**config.mk**
```make
export PLATFORM = asap7
export DESIGN_NAME = bitrev_stream_buffer
export DESIGN_NICKNAME = d
export VERILOG_FILES = /design/src/rtl/fft_pkg.sv /design/src/rtl/bitrev_stream_buffer_index.sv /design/src/rtl/bitrev_stream_buffer.sv
export SDC_FILE = /design/constraint.sdc
export NUM_CORES = 1
export LEC_CHECK = 0
export BUFFER_PORTS_ARGS = -buffer_cell BUFx2_ASAP7_75t_R
export CORE_ASPECT_RATIO = 0.7
export CORE_MARGIN = 1.5
export CORE_UTILIZATION = 37
export CORNER = BC
export DETAILED_ROUTE_END_ITERATION = 10
export GPL_TIMING_DRIVEN = 0
export PLACE_DENSITY_LB_ADDON = 0.2
export SYNTH_ARGS = -nofsm -noshare
export SYNTH_HDL_FRONTEND = slang
export SYNTH_SLANG_ARGS = --single-unit
```
**constraint.sdc**
```tcl
# times in ps, capacitances in fF
create_clock -name clk -period 380 [get_ports clk]
set_input_delay 57 -clock clk [delete_from_list [all_inputs] [get_ports clk]]
set_output_delay 57 -clock clk [all_outputs]
set_load 2 [all_outputs]
```
**src/rtl/fft_pkg.sv**
```systemverilog
// Shared types and helpers for the bit-reversing stream buffer and its reference models.
package fft_pkg;

  typedef logic bank_sel_t;

  localparam int FRAMES_MAX = 2;

  // Reverses the low nbits of idx; higher bits of the result are zero.
  function automatic int unsigned bitrev(input int unsigned idx, input int unsigned nbits);
    int unsigned r;
    r = 0;
    for (int unsigned i = 0; i < nbits; i++) begin
      r[i] = idx[nbits-1-i];
    end
    return r;
  endfunction

endpackage

```
**src/rtl/bitrev_stream_buffer_index.sv**
```systemverilog
// Combinational index reverser on the read address path; zero latency, no handshake.
module bitrev_index
  import fft_pkg::*;
#(
  parameter int IDX_W = 3
) (
  input  logic [IDX_W-1:0] idx_i,
  output logic [IDX_W-1:0] idx_o
);

  assign idx_o = IDX_W'(bitrev(32'(idx_i), IDX_W));

endmodule

```
**src/rtl/bitrev_stream_buffer.sv**
```systemverilog
// Ping-pong frame buffer emitting each frame bit-reversed or in natural order.
// First output the cycle after a frame's last accept; in_ready drops only with both banks full.
module bitrev_stream_buffer
  import fft_pkg::*;
#(
  parameter int SAMPLES = 8,
  parameter int WIDTH   = 3
) (
  input  logic             clk,
  input  logic             rst_n,
  input  logic             flush,
  input  logic             rev_en,
  input  logic             in_valid,
  output logic             in_ready,
  input  logic [WIDTH-1:0] in_data,
  output logic             out_valid,
  input  logic             out_ready,
  output logic [WIDTH-1:0] out_data,
  output logic             out_last,
  output logic [1:0]       frames_held
);

  localparam int IDX_W = $clog2(SAMPLES);
  localparam logic [IDX_W-1:0] LAST_IDX = IDX_W'(SAMPLES - 1);

  if (SAMPLES < 2 || (SAMPLES & (SAMPLES - 1)) != 0) begin : g_bad_samples
    $error("bitrev_stream_buffer: SAMPLES must be a power of 2 and at least 2");
  end

  bank_sel_t                wr_bank_q, wr_bank_d;
  bank_sel_t                rd_bank_q, rd_bank_d;
  logic [IDX_W-1:0]         wr_idx_q, wr_idx_d;
  logic [IDX_W-1:0]         rd_idx_q, rd_idx_d;
  logic [FRAMES_MAX-1:0]    full_q, full_d;
  logic [FRAMES_MAX-1:0]    bank_rev_q, bank_rev_d;
  logic [WIDTH-1:0]         mem_q [FRAMES_MAX][SAMPLES];

  logic                     wr_fire;
  logic                     rd_fire;
  logic [IDX_W-1:0]         rev_idx;
  logic [IDX_W-1:0]         rd_addr;

  assign in_ready  = !full_q[wr_bank_q] && !flush;
  assign out_valid = full_q[rd_bank_q];
  assign wr_fire   = in_valid && in_ready;
  // A read handshake during flush is dropped along with everything else.
  assign rd_fire   = out_valid && out_ready && !flush;

  always_comb begin
    wr_bank_d  = wr_bank_q;
    rd_bank_d  = rd_bank_q;
    wr_idx_d   = wr_idx_q;
    rd_idx_d   = rd_idx_q;
    full_d     = full_q;
    bank_rev_d = bank_rev_q;
    if (flush) begin
      full_d    = '0;
      wr_idx_d  = '0;
      rd_idx_d  = '0;
      wr_bank_d = 1'b0;
      rd_bank_d = 1'b0;
    end else begin
      if (wr_fire) begin
        wr_idx_d = wr_idx_q + IDX_W'(1);
        if (wr_idx_q == '0) begin
          bank_rev_d[wr_bank_q] = rev_en;
        end
        if (wr_idx_q == LAST_IDX) begin
          full_d[wr_bank_q] = 1'b1;
          wr_bank_d         = ~wr_bank_q;
        end
      end
      // Write and read banks always differ, so both updates to full_d can coexist.
      if (rd_fire) begin
        rd_idx_d = rd_idx_q + IDX_W'(1);
        if (rd_idx_q == LAST_IDX) begin
          full_d[rd_bank_q] = 1'b0;
          rd_bank_d         = ~rd_bank_q;
        end
      end
    end
  end

  always_ff @(posedge clk or negedge rst_n) begin
    if (!rst_n) begin
      wr_bank_q  <= 1'b0;
      rd_bank_q  <= 1'b0;
      wr_idx_q   <= '0;
      rd_idx_q   <= '0;
      full_q     <= '0;
      bank_rev_q <= '0;
    end else begin
      wr_bank_q  <= wr_bank_d;
      rd_bank_q  <= rd_bank_d;
      wr_idx_q   <= wr_idx_d;
      rd_idx_q   <= rd_idx_d;
      full_q     <= full_d;
      bank_rev_q <= bank_rev_d;
    end
  end

  // Sample storage is plain flops without reset; validity is tracked by full_q alone.
  always_ff @(posedge clk) begin
    if (wr_fire) begin
      mem_q[wr_bank_q][wr_idx_q] <= in_data;
    end
  end

  bitrev_index #(.IDX_W(IDX_W)) u_rev (
    .idx_i (rd_idx_q),
    .idx_o (rev_idx)
  );

  assign rd_addr     = bank_rev_q[rd_bank_q] ? rev_idx : rd_idx_q;
  assign out_data    = out_valid ? mem_q[rd_bank_q][rd_addr] : '0;
  assign out_last    = out_valid && (rd_idx_q == LAST_IDX);
  assign frames_held = {1'b0, full_q[0]} + {1'b0, full_q[1]};

endmodule

```
== Word-level counts from Yosys, hierarchy flattened ==
Memory sizes are Yosys's and may differ from the RTL's.
Cells that the tools add are included.

* Logic and storage cells: 81
* Register bits after elaboration: 12
* ROM bits: 0
* Latch bits: 0
* Memories kept: 1
* Bits of input ports: 9
* RAM bits: 48

{| class="wikitable"
|+ Memory list
! name !! words !! width !! read ports !! clocked after memory_dff !! wr ports !! line !! RTL
|-
| mem_q || 2 || 24 || 1 || 0 || 1 || bitrev_stream_buffer.sv:36 || <nowiki>logic [WIDTH-1:0] mem_q [FRAMES_MAX][SAMPLES];</nowiki>
|}

* Multiply operators: 0
* Shift operators: 0
* Add/subtract/negate cells: 3
* Multiplexer cells: 36
* Bitwise logic cells: 8
* Divide/modulo/power cells: 0
* Equal/unequal tests: 2
* Reductions and logical operators: 18
* Order comparisons: 7

{| class="wikitable"
|+ Operators by type and width
! cell !! number
|-
| 3-bit 2-to-1 mux || 9
|-
| 24-bit 2-to-1 mux || 1
|-
| 1-bit 2-to-1 mux || 15
|-
| 2-bit 2-to-1 mux || 6
|-
| 3-bit binary-select mux with 3-bit select || 1
|-
| 3-bit demux with 3-bit select || 1
|-
| 4-bit greater-or-equal comparator (second input constant) || 2
|-
| 1-bit logical AND || 8
|-
| 3-bit inverter with 4-bit output || 2
|-
| 2-bit nonzero test || 4
|-
| 3-bit by 1-bit adder with 3-bit output (second input constant) || 2
|-
| 3-bit == test (second input constant) || 2
|-
| 1-bit by 2-bit < comparator with 1-bit output (second input constant) || 2
|-
| 4-bit by 1-bit < comparator with 1-bit output (second input constant) || 1
|-
| 2-bit AND reduction || 2
|-
| 3-bit zero test || 1
|-
| 1-bit inverter || 3
|-
| 3-bit AND reduction || 1
|-
| 1-bit by 1-bit adder with 2-bit output || 1
|-
| 2-bit bitwise AND || 1
|-
| 2-bit bitwise mux || 1
|-
| 1-bit demux with 1-bit select || 2
|-
| 1-bit greater-or-equal comparator (second input constant) || 2
|-
| 1-bit zero test || 2
|-
| other kinds (2) || 2
|}

== Logic depth before layout (Yosys ltp) ==
Gate-level depths: netlist of run 1.

* Depth after elaboration: 12
* Mapped depth: 8
* Gate-level depth less buffers: 6

== Hierarchy ==
From an unflattened synthesis of run 1, not the netlist that was laid out.

* Cells, all modules: 357
* Area, all modules: 45.431 um^2

{| class="wikitable"
|+ By module, submodules not included
! module !! cells each !! area an instance (um^2) !! times used !! sequential area each (um^2)
|-
| bitrev_stream_buffer || 354 || 45.213 || 1 || 18.546
|-
| bitrev_index || 3 || 0.219 || 1 || 0.000
|}

== Worst setup path after synthesis of run 1 ==
OpenSTA, ideal clock, no wires.

* Kind: register to output
* Start point: reg rd_bank_q
* End point: out out_data[0]
* Data required time: 323.0 ps
* Setup slack: 130.7 ps
* Cell stages (with the launch flop): 7
* Arrival time: 192.3 ps
* Buffers on the path: 1
* Cell sequence: DFFASRHQNx1 -> BUFx2 -> OA211x2 -> AOI21x1 -> AND4x1 -> NOR3x1 -> AO32x1

* Word-level cells in the longest chain between the ends: 8
* Elaborated cells on any way between the ends: 11

{| class="wikitable"
|+ RTL lines
! what !! line !! RTL
|-
| start: declaration || bitrev_stream_buffer.sv:31 || <nowiki>bank_sel_t rd_bank_q, rd_bank_d;</nowiki>
|-
| start signal: assignment || bitrev_stream_buffer.sv:94 || <nowiki>rd_bank_q <= rd_bank_d;</nowiki>
|-
| 1-bit 2-to-1 mux (not written as such) (2 in a row) || bitrev_stream_buffer.sv:114 || <nowiki>assign rd_addr = bank_rev_q[rd_bank_q] ? rev_idx : rd_idx_q;</nowiki>
|-
| 3-bit 2-to-1 mux || bitrev_stream_buffer.sv:114 ||
|-
| 3-bit inverter with 4-bit output (not written as such) || bitrev_stream_buffer.sv:115 || <nowiki>assign out_data = out_valid ? mem_q[rd_bank_q][rd_addr] : '0;</nowiki>
|-
| 3-bit binary-select mux with 3-bit select || bitrev_stream_buffer.sv:115 ||
|-
| 3-bit 2-to-1 mux (not written as such) (2 in a row) || bitrev_stream_buffer.sv:115 ||
|-
| 3-bit 2-to-1 mux * || bitrev_stream_buffer.sv:115 ||
|-
| end: declaration || bitrev_stream_buffer.sv:18 || <nowiki>output logic [WIDTH-1:0] out_data,</nowiki>
|}

Mark *: on every way between the ends. The rest lies on a longest branch, timed or not. The select of a mux whose other input is x is not followed.

== Final worst setup path of run 1 ==
Same ends and word-level chain as after synthesis.

==> impl_metrics.py, run 1 <==
metrics = {
    "status": {
        "status": "finished, final reports clean",
    },
    "floorplanning": {
        "io_pins": 17,
        "core_um2": 122,
        "die_h_um": 12.4,
        "die-area_um2": 203,
        "rows": 34,
        "fp.dieW_um": 16.4,
        "start_util": 0.379,
    },
    "place": {
        "detailed_place_hpwl_um": 709,
        "dpl_worst_slack_ps": 97.3,
        "gp_congestion": 0.560,
        "io_buffer_count": 16,
        "dp.cells": 457,
    },
    "sta": {
        "hold_slack_ps": 12.6,
        "setup_violations": 0,
        "min_period_ps": 336,
        "rsz0062_at_grt": "false",
        "timing.slew.headroom": 0.795,
        "final.setup_skew_ps": 2.68,
        "maxClockFrequency_mhz": 2970,
        "worst_slack_ps": 43.7,
        "finalHoldViolations": 0,
        "fin_setup_tns_ps": 0,
        "report.final.slew_viol_count": 0,
        "finalCritPeriodShare": 0.885,
        "worst_pin_slew_ps": 65.6,
    },
    "drt": {
        "firstDrtPassIters": 4,
        "drtAntennaViolNets": 0,
        "dr_wl_m4_um": 70,
        "vias": 3217,
        "drt_wl_total_um": 948,
        "wl_per_cell_um": 2.00,
        "vias_per_cell": 6.80,
        "wl_m2_um": 450,
        "route.m3.wl_um": 409,
        "drt_iter0_drc": 71,
        "route.detailed.drc": 0,
    },
    "synthesis": {
        "synthesis.area_um2": 46.5,
        "synthTopCellsByArea": "DFFHQNx1 (30%), AO21x1 (10%), DFFASRHQNx1 (9.8%), NOR2x1 (8.5%), AND2x2 (6.0%)",
        "ys.flop_type": "DFFHQNx1",
        "seq_area_frac_synth": 0.399,
        "yosysTopAreaCellShare": 0.301,
        "syn_inst": 362,
        "synth_cell_types": 33,
        "synth-seq-cells": 60,
        "yosysWarnings": 1,
        "synth-async-reset-ratio": 0.200,
        "syn_avg_cell_area_um2": 0.128,
        "yosys.area.top_type": "DFFHQNx1",
    },
    "worst_setup_path": {
        "worst-path-buf-inv": 2,
        "worst-setup-path-type": "register to output pin",
        "critPathTopFamily": "compound AO/OA/AOI/OAI gates",
        "crit_fanout": 10,
        "cp_slowest_cell": "DFFASRHQNx1",
        "cp.arrival_ps": 279,
        "crit_required_ps": 323,
        "crit_chain": "BUFx2, OA211x2, AOI21x1, OA211x2, NOR2x1, AO32x1, BUFx2",
        "end_kind": "output pin",
        "slowest_delay_ps": 52,
        "rrSetupSlack_ps": 155,
        "critPathLaunchType": "register",
    },
    "global_routing": {
        "grt_max_degree": 13,
        "grt_pass1_vias": 2938,
        "grt-ovfl-total": 0,
        "grt_pass1_wl_um": 1500,
        "track_usage": 0.0594,
    },
    "cts": {
        "htree_num_levels": 3,
        "cts_tree": "done",
        "clk_latency_ps": 45,
        "ctsRootBufferMaster": "BUFx4",
        "ctsResizeCount": 0,
        "clock_sinks": 60,
        "path_clk_slew_ps": 15,
        "numCtsBuffers": 9,
        "max-clock-path-buffers": 2,
        "cts_setup_buffers": 0,
        "cts-hold-fix-buffers": 0,
    },
    "layout": {
        "mostFrequentLayoutCell": "AO21x1",
        "syn_to_final_growth_pct": 11.8,
        "nNetsFinal": 409,
        "layout-drive-gt1-share": 0.338,
        "layout_common_cells": "AO21x1 (54), DFFHQNx1 (48), NOR2x1 (45), BUFx2 (37), AND2x2 (32)",
        "diodes": 0,
        "fin_cells": 473,
    },
    "pwr": {
        "irDropWorstVdd_uv": 2320,
        "leakagePower_nw": 31.7,
        "p_per_area_nw_per_um2": 11300,
        "power_w": 0.000587,
    },
    "min_path": {
        "hold_path.class": "input port to asynchronous set/reset pin",
    },
    "flow_run": {
        "drv_cap": 0,
    },
}
-- final timing paths --
| check | to | startpoint | depth (start not counted) |
|---|---|---|---|
| min | wr_bank_q | rst_n | 1 |
| max in group asynchronous | rd_idx_q[0] | rst_n | 1 |
| min reg2reg | mem_q[0][22] | mem_q[0][22] | 2 |
| max | out_data[0] | rd_bank_q | 7 |
| min in group clk | wr_idx_q[2] | flush | 2 |
| max reg2reg | rd_bank_q | full_q[0] | 7 |
-- power breakdown --
group / total, W / leakage, nW / internal [W] / switching (W)
sequential: 0.000269 / 7.79 / 0.000253 / 0.0000160
combinational: 0.000119 / 22.5 / 0.0000652 / 0.0000539
clock: 0.000199 / 1.45 / 0.000114 / 0.0000845
-- layer usage --
layer,part of all wire,track usage
M2,0.47,0.151
M3,0.43,0.104
M4,0.074,0.0225
M5,0.019,0.0133
M6,0,0
M7,0,0
-- cell type report --
type	instances	area, µm²
flip-flops and latches	60	18.5
tie cells	12	0.525
well taps	68	1.98
multi-input cells	264	25.5
clock buffers	16	1.84
repair buffers	16	1.17
inverters	17	0.787
fillers	643	70.5
plain buffers	20	1.60
-- kinds of logic (layout without fill, tap and decap cells) --
group           Yosys count  after routing  synth area share
other cells               1             12          0.000941
xor+xnor                  4              4            0.0138
flops                    60             60             0.399
simple gates            155            155             0.304
buf+inv                  37             69            0.0515
compound gates          105            105             0.231
-- synth_stat cells (2+ instances only) --
cell	instances
AND2x2	32
AND3x1	13
AND4x1	5
AO21x1	54
AO221x1	5
AO22x1	4
AOI22x1	2
BUFx2	18
BUFx6f	2
DFFASRHQNx1	12
DFFHQNx1	48
INVx1	14
INVx2	3
NAND2x1	29
NOR2x1	45
NOR3x1	3
OA211x2	5
OA21x2	27
OAI21x1	3
OAI22x1	2
OR2x2	8
OR3x1	8
OR3x2	2
OR4x1	7
XNOR2x2	3
-- state kept, by name, summed over array words and instances, names as in the netlist --
register,cells
rd_idx_q,3
wr_bank_q,1
full_q,2
mem_q,48
rd_bank_q,1
bank_rev_q,2
wr_idx_q,3
-- stage by stage --
| stage | cell area (µm²) | utilization |
|---|---|---|
| final | 51.9 | 0.424 |
| after global routing | 51.9 | 0.424 |
| after CTS | 51.9 | 0.424 |
| after detailed placement | 50.1 | 0.409 |
| after global placement | 50.1 | 0.409 |
| after floorplan | 46.9 | - |
Note: power is estimated with default switching activity, not from simulation.
==> run 2, diff against run 1 <==
- PLACE_DENSITY: unset -> 0.53
- PLACE_DENSITY_LB_ADDON: 0.2 -> unset
==> impl_metrics.py, run 2 (synthesized netlist as in run 1, its figures left out) <==
metrics = {
    "global_routing": {
        "grt_pass1_wl_um": 1570,
        "grt_max_degree": 13,
        "track_usage": 0.0623,
        "grt-ovfl-total": 0,
        "grt_pass1_vias": 2994,
    },
    "worst_setup_path": {
        "critPathTopFamily": "compound AO/OA/AOI/OAI gates",
        "cp_slowest_cell": "DFFASRHQNx1",
        "cp.arrival_ps": 275,
        "crit_required_ps": 323,
        "end_kind": "output pin",
        "r2r-start": "full_q[1]",
        "critPathLaunchType": "register",
        "worst-path-buf-inv": 2,
        "crit_chain": "BUFx2, OA211x2, AO21x1, OR3x1, OA211x2, OAI22x1, BUFx2",
        "worst-setup-path-type": "register to output pin",
        "worstSetupStartpoint": "rd_bank_q",
        "crit_fanout": 10,
        "slowest_delay_ps": 51,
    },
    "pwr": {
        "irDropWorstVdd_uv": 3150,
        "leakagePower_nw": 33.0,
        "power_w": 0.000695,
        "p_per_area_nw_per_um2": 13100,
    },
    "floorplanning": {
        "die_h_um": 12.4,
        "die-area_um2": 203,
        "io_pins": 17,
        "rows": 34,
        "fp.dieW_um": 16.4,
        "start_util": 0.379,
        "core_um2": 122,
    },
    "drt": {
        "drtAntennaViolNets": 0,
        "firstDrtPassIters": 2,
        "drt_iter0_drc": 79,
        "route.detailed.drc": 0,
        "vias_per_cell": 7.00,
        "wl_per_cell_um": 2.11,
        "vias": 3309,
        "drt_wl_total_um": 1000,
    },
    "place": {
        "dp.cells": 457,
        "io_buffer_count": 16,
        "detailed_place_hpwl_um": 732,
        "gp_congestion": 0.572,
        "placed_area_um2": 50.1,
    },
    "layout": {
        "final_cell_area_um2": 53.0,
        "layout-drive-gt1-share": 0.338,
        "nNetsFinal": 409,
        "top_register": "mem_q",
        "fin_cells": 473,
        "reg.largest.list": "mem_q x48, rd_idx_q x3, wr_idx_q x3",
        "largest_reg_flops": 48,
        "syn_to_final_growth_pct": 14.2,
        "mostFrequentLayoutCell": "AO21x1",
        "diodes": 0,
        "layout_common_cells": "AO21x1 (54), DFFHQNx1 (48), NOR2x1 (45), BUFx2 (34), AND2x2 (32)",
    },
    "sta": {
        "min_period_ps": 332,
        "fin_setup_tns_ps": 0,
        "rsz0062_at_grt": "false",
        "worst_pin_slew_ps": 58.1,
        "timing.slew.headroom": 0.818,
        "maxClockFrequency_mhz": 3010,
        "final.setup_skew_ps": 2.44,
        "setup_violations": 0,
        "report.final.slew_viol_count": 0,
        "finalHoldViolations": 0,
        "finalCritPeriodShare": 0.873,
    },
    "flow_run": {
        "drv_cap": 0,
    },
    "cts": {
        "cts_setup_buffers": 0,
        "max-clock-path-buffers": 2,
        "cts_tree": "done",
        "htree_num_levels": 3,
        "clock_sinks": 60,
        "cts-hold-fix-buffers": 0,
        "path_clk_slew_ps": 17,
        "ctsResizeCount": 0,
        "clk_latency_ps": 47,
        "numCtsBuffers": 9,
        "ctsRootBufferMaster": "BUFx4",
    },
    "status": {
        "status": "finished, final reports clean",
    },
    "min_path": {
        "hold_path.class": "input port to asynchronous set/reset pin",
    },
}
## run 2: routing by layer
metal  part of all wire  global-route usage  routed length [µm]
M6                    0                   0                   0
M2                 0.51               0.166                 513
M7                    0                   0                   0
M3                 0.42               0.105                 415
M5                0.017              0.0141                  17
M4                0.054              0.0208                  54
## run 2: final cells by class
cell class              instances  area [µm²]
fillers                       656        69.4
multi-input cells             264        25.5
flip-flops and latches         60        18.5
clock buffers                  13        2.67
well taps                      68        1.98
plain buffers                  20        1.60
repair buffers                 16        1.17
inverters                      17       0.787
tie cells                      12       0.525
clock inverters                 3       0.277
## run 2: path summary, 6_finish.rpt
check	endpoint	slack, ps	cells after the start
worst max-delay path	out_data[2]	48	7
worst min-delay path	wr_idx_q[2]	11	1
worst max register to register	full_q[0]	156	6
worst min register to register	mem_q[1][0]	44	2
max in group asynchronous	rd_idx_q[0]	356	1
min in group clk	wr_idx_q[2]	22	2
## run 2: power breakdown
part | leakage (nW) | switching (W) | internal, W
Clock | 2.72 | 0.000106 | 0.000201
Sequential | 7.79 | 0.0000161 | 0.000252
Combinational | 22.5 | 0.0000535 | 0.0000652
## run 2: metrics by stage
| step | utilization | hold WS [ps] | setup slack, ps |
|---|---|---|---|
| after floorplan | - | 40.1 | 131 |
| after global placement | 0.409 | 44.1 | 102 |
| after detailed placement | 0.409 | 44.0 | 100 |
| after CTS | 0.433 | 10.2 | 47.2 |
| after global routing | 0.433 | 9.10 | 37.5 |
| final | 0.433 | 11.2 | 48.1 |
==> run 3, diff against run 2 <==
- CORE_ASPECT_RATIO: 0.7 -> unset
- HOLD_SLACK_MARGIN: unset -> 10.0
==> impl_metrics.py, run 3 (synthesized netlist as in run 1, its figures left out) <==
metrics = {
    "status": {
        "status": "finished, final reports clean",
    },
    "sta": {
        "report.final.slew_viol_count": 0,
        "worst_pin_slew_ps": 59.2,
        "fin_setup_tns_ps": 0,
        "rsz0062_at_grt": "false",
        "maxClockFrequency_mhz": 3040,
        "hold_slack_ps": 13.0,
        "final.setup_skew_ps": 2.67,
        "min_period_ps": 329,
        "finalCritPeriodShare": 0.865,
        "finalHoldViolations": 0,
        "setup_violations": 0,
        "timing.slew.headroom": 0.815,
    },
    "layout": {
        "top_register": "mem_q",
        "diodes": 0,
        "multiInputGateArea_um2": 25.5,
        "syn_to_final_growth_pct": 11.5,
        "postLayoutCoreUtil": 0.419,
        "regArea_um2": 18.5,
        "layout_common_cells": "AO21x1 (54), DFFHQNx1 (48), NOR2x1 (45), BUFx2 (37), AND2x2 (32)",
        "fill_cells": 648,
        "mostFrequentLayoutCell": "AO21x1",
        "nNetsFinal": 409,
        "layout-drive-gt1-share": 0.333,
        "reg.largest.list": "mem_q x48, rd_idx_q x3, wr_idx_q x3",
        "largest_reg_flops": 48,
    },
    "pwr": {
        "irDropWorstVdd_uv": 4240,
        "p_per_area_nw_per_um2": 10500,
        "leakagePower_nw": 31.2,
    },
    "worst_setup_path": {
        "r2r-start": "full_q[0]",
        "end_kind": "output pin",
        "crit_required_ps": 323,
        "crit_fanout": 10,
        "cp.arrival_ps": 272,
        "worstSetupStartpoint": "rd_bank_q",
        "worst-setup-path-type": "register to output pin",
        "critPathLaunchType": "register",
    },
    "cts": {
        "cts_tree": "done",
        "path_clk_slew_ps": 14,
        "numCtsBuffers": 9,
        "ctsRootBufferMaster": "BUFx4",
        "cts-hold-fix-buffers": 0,
        "ctsResizeCount": 0,
        "htree_num_levels": 3,
        "clk_latency_ps": 46,
        "max-clock-path-buffers": 2,
        "cts_setup_buffers": 0,
        "clock_sinks": 60,
    },
    "drt": {
        "drt_wl_total_um": 999,
        "vias_per_cell": 6.73,
        "wl_m2_um": 435,
        "firstDrtPassIters": 2,
        "dr_wl_m4_um": 61,
        "drtAntennaViolNets": 0,
        "wl_per_cell_um": 2.06,
        "vias": 3262,
        "route.m3.wl_um": 478,
        "route.detailed.drc": 0,
        "drt_iter0_drc": 108,
    },
    "place": {
        "detailed_place_hpwl_um": 717,
        "gp_congestion": 0.545,
        "io_buffer_count": 16,
    },
    "min_path": {
        "hold_path.class": "input port to asynchronous set/reset pin",
    },
    "floorplanning": {
        "core_um2": 124,
        "die_h_um": 14.2,
        "rows": 41,
        "fp.dieW_um": 14.2,
        "io_pins": 17,
        "die-area_um2": 202,
        "start_util": 0.376,
    },
    "flow_run": {
        "drv_cap": 0,
    },
    "global_routing": {
        "grt_max_degree": 13,
        "grt_pass1_vias": 2963,
        "grt_pass1_wl_um": 1560,
        "grt-ovfl-total": 0,
        "track_usage": 0.0643,
    },
}
[run 3: cell types whose count changed in the layout (fill, tap and decap cells not counted), sizes merged]
cell and delta:
INV -2
[run 3: final timing paths]
| check | endpoint | slack [ps] | cells after the start |
|---|---|---|---|
| worst min-delay path | wr_idx_q[2] | 13 | 1 |
| max in group asynchronous | rd_bank_q | 356 | 1 |
| worst min register to register | mem_q[0][23] | 46 | 2 |
| worst max-delay path | out_data[0] | 51 | 7 |
| min in group clk | wr_idx_q[2] | 23 | 2 |
| worst max register to register | rd_bank_q | 157 | 7 |
[run 3: cell type report]
| type | count | share of cell area |
|---|---|---|
| Tap cell | 82 | 0.0462 |
| Sequential cell | 60 | 0.358 |
| Timing Repair Buffer | 16 | 0.0225 |
| Clock inverter | 1 | 0.000844 |
| Buffer | 20 | 0.0310 |
| Multi-Input combinational cell | 264 | 0.492 |
| Inverter | 17 | 0.0152 |
| Clock buffer | 13 | 0.0242 |
| Tie cell | 12 | 0.0101 |
[run 3: critical path, stage by stage, from the launching register on]
cell and delay (ps):
DFFASRHQNx1 51, BUFx2 28, OA211x2 35, AOI21x1 30, AND4x1 28, NOR3x1 13
AO32x1 21, BUFx2 16
[run 3: metal layers]
layer	vias to the layer above	share of wire	global-route usage
M7	-	0	0
M4	26	0.061	0.0213
M5	0	0.024	0.0200
M2	1815	0.44	0.150
M1	1296	-	-
M6	0	0	0
M3	125	0.48	0.123
[run 3: per-stage QoR]
stage	instance area, µm²	std cells	total power [W]	setup WS [ps]
floorplan	46.9	373	0.000378	131
global placement	50.5	471	0.000394	103
detailed placement	50.5	471	0.000394	102
CTS	51.8	485	0.000545	51.7
global route	51.8	485	0.000559	41.7
finish	51.8	485	0.000543	51.4
[run 3: power by group]
group / leakage, nW / switching (W) / internal, W / total, W
combinational: 22.5 / 0.0000533 / 0.0000651 / 0.000118
clock: 0.919 / 0.0000821 / 0.0000732 / 0.000155
sequential: 7.79 / 0.0000160 / 0.000253 / 0.000269
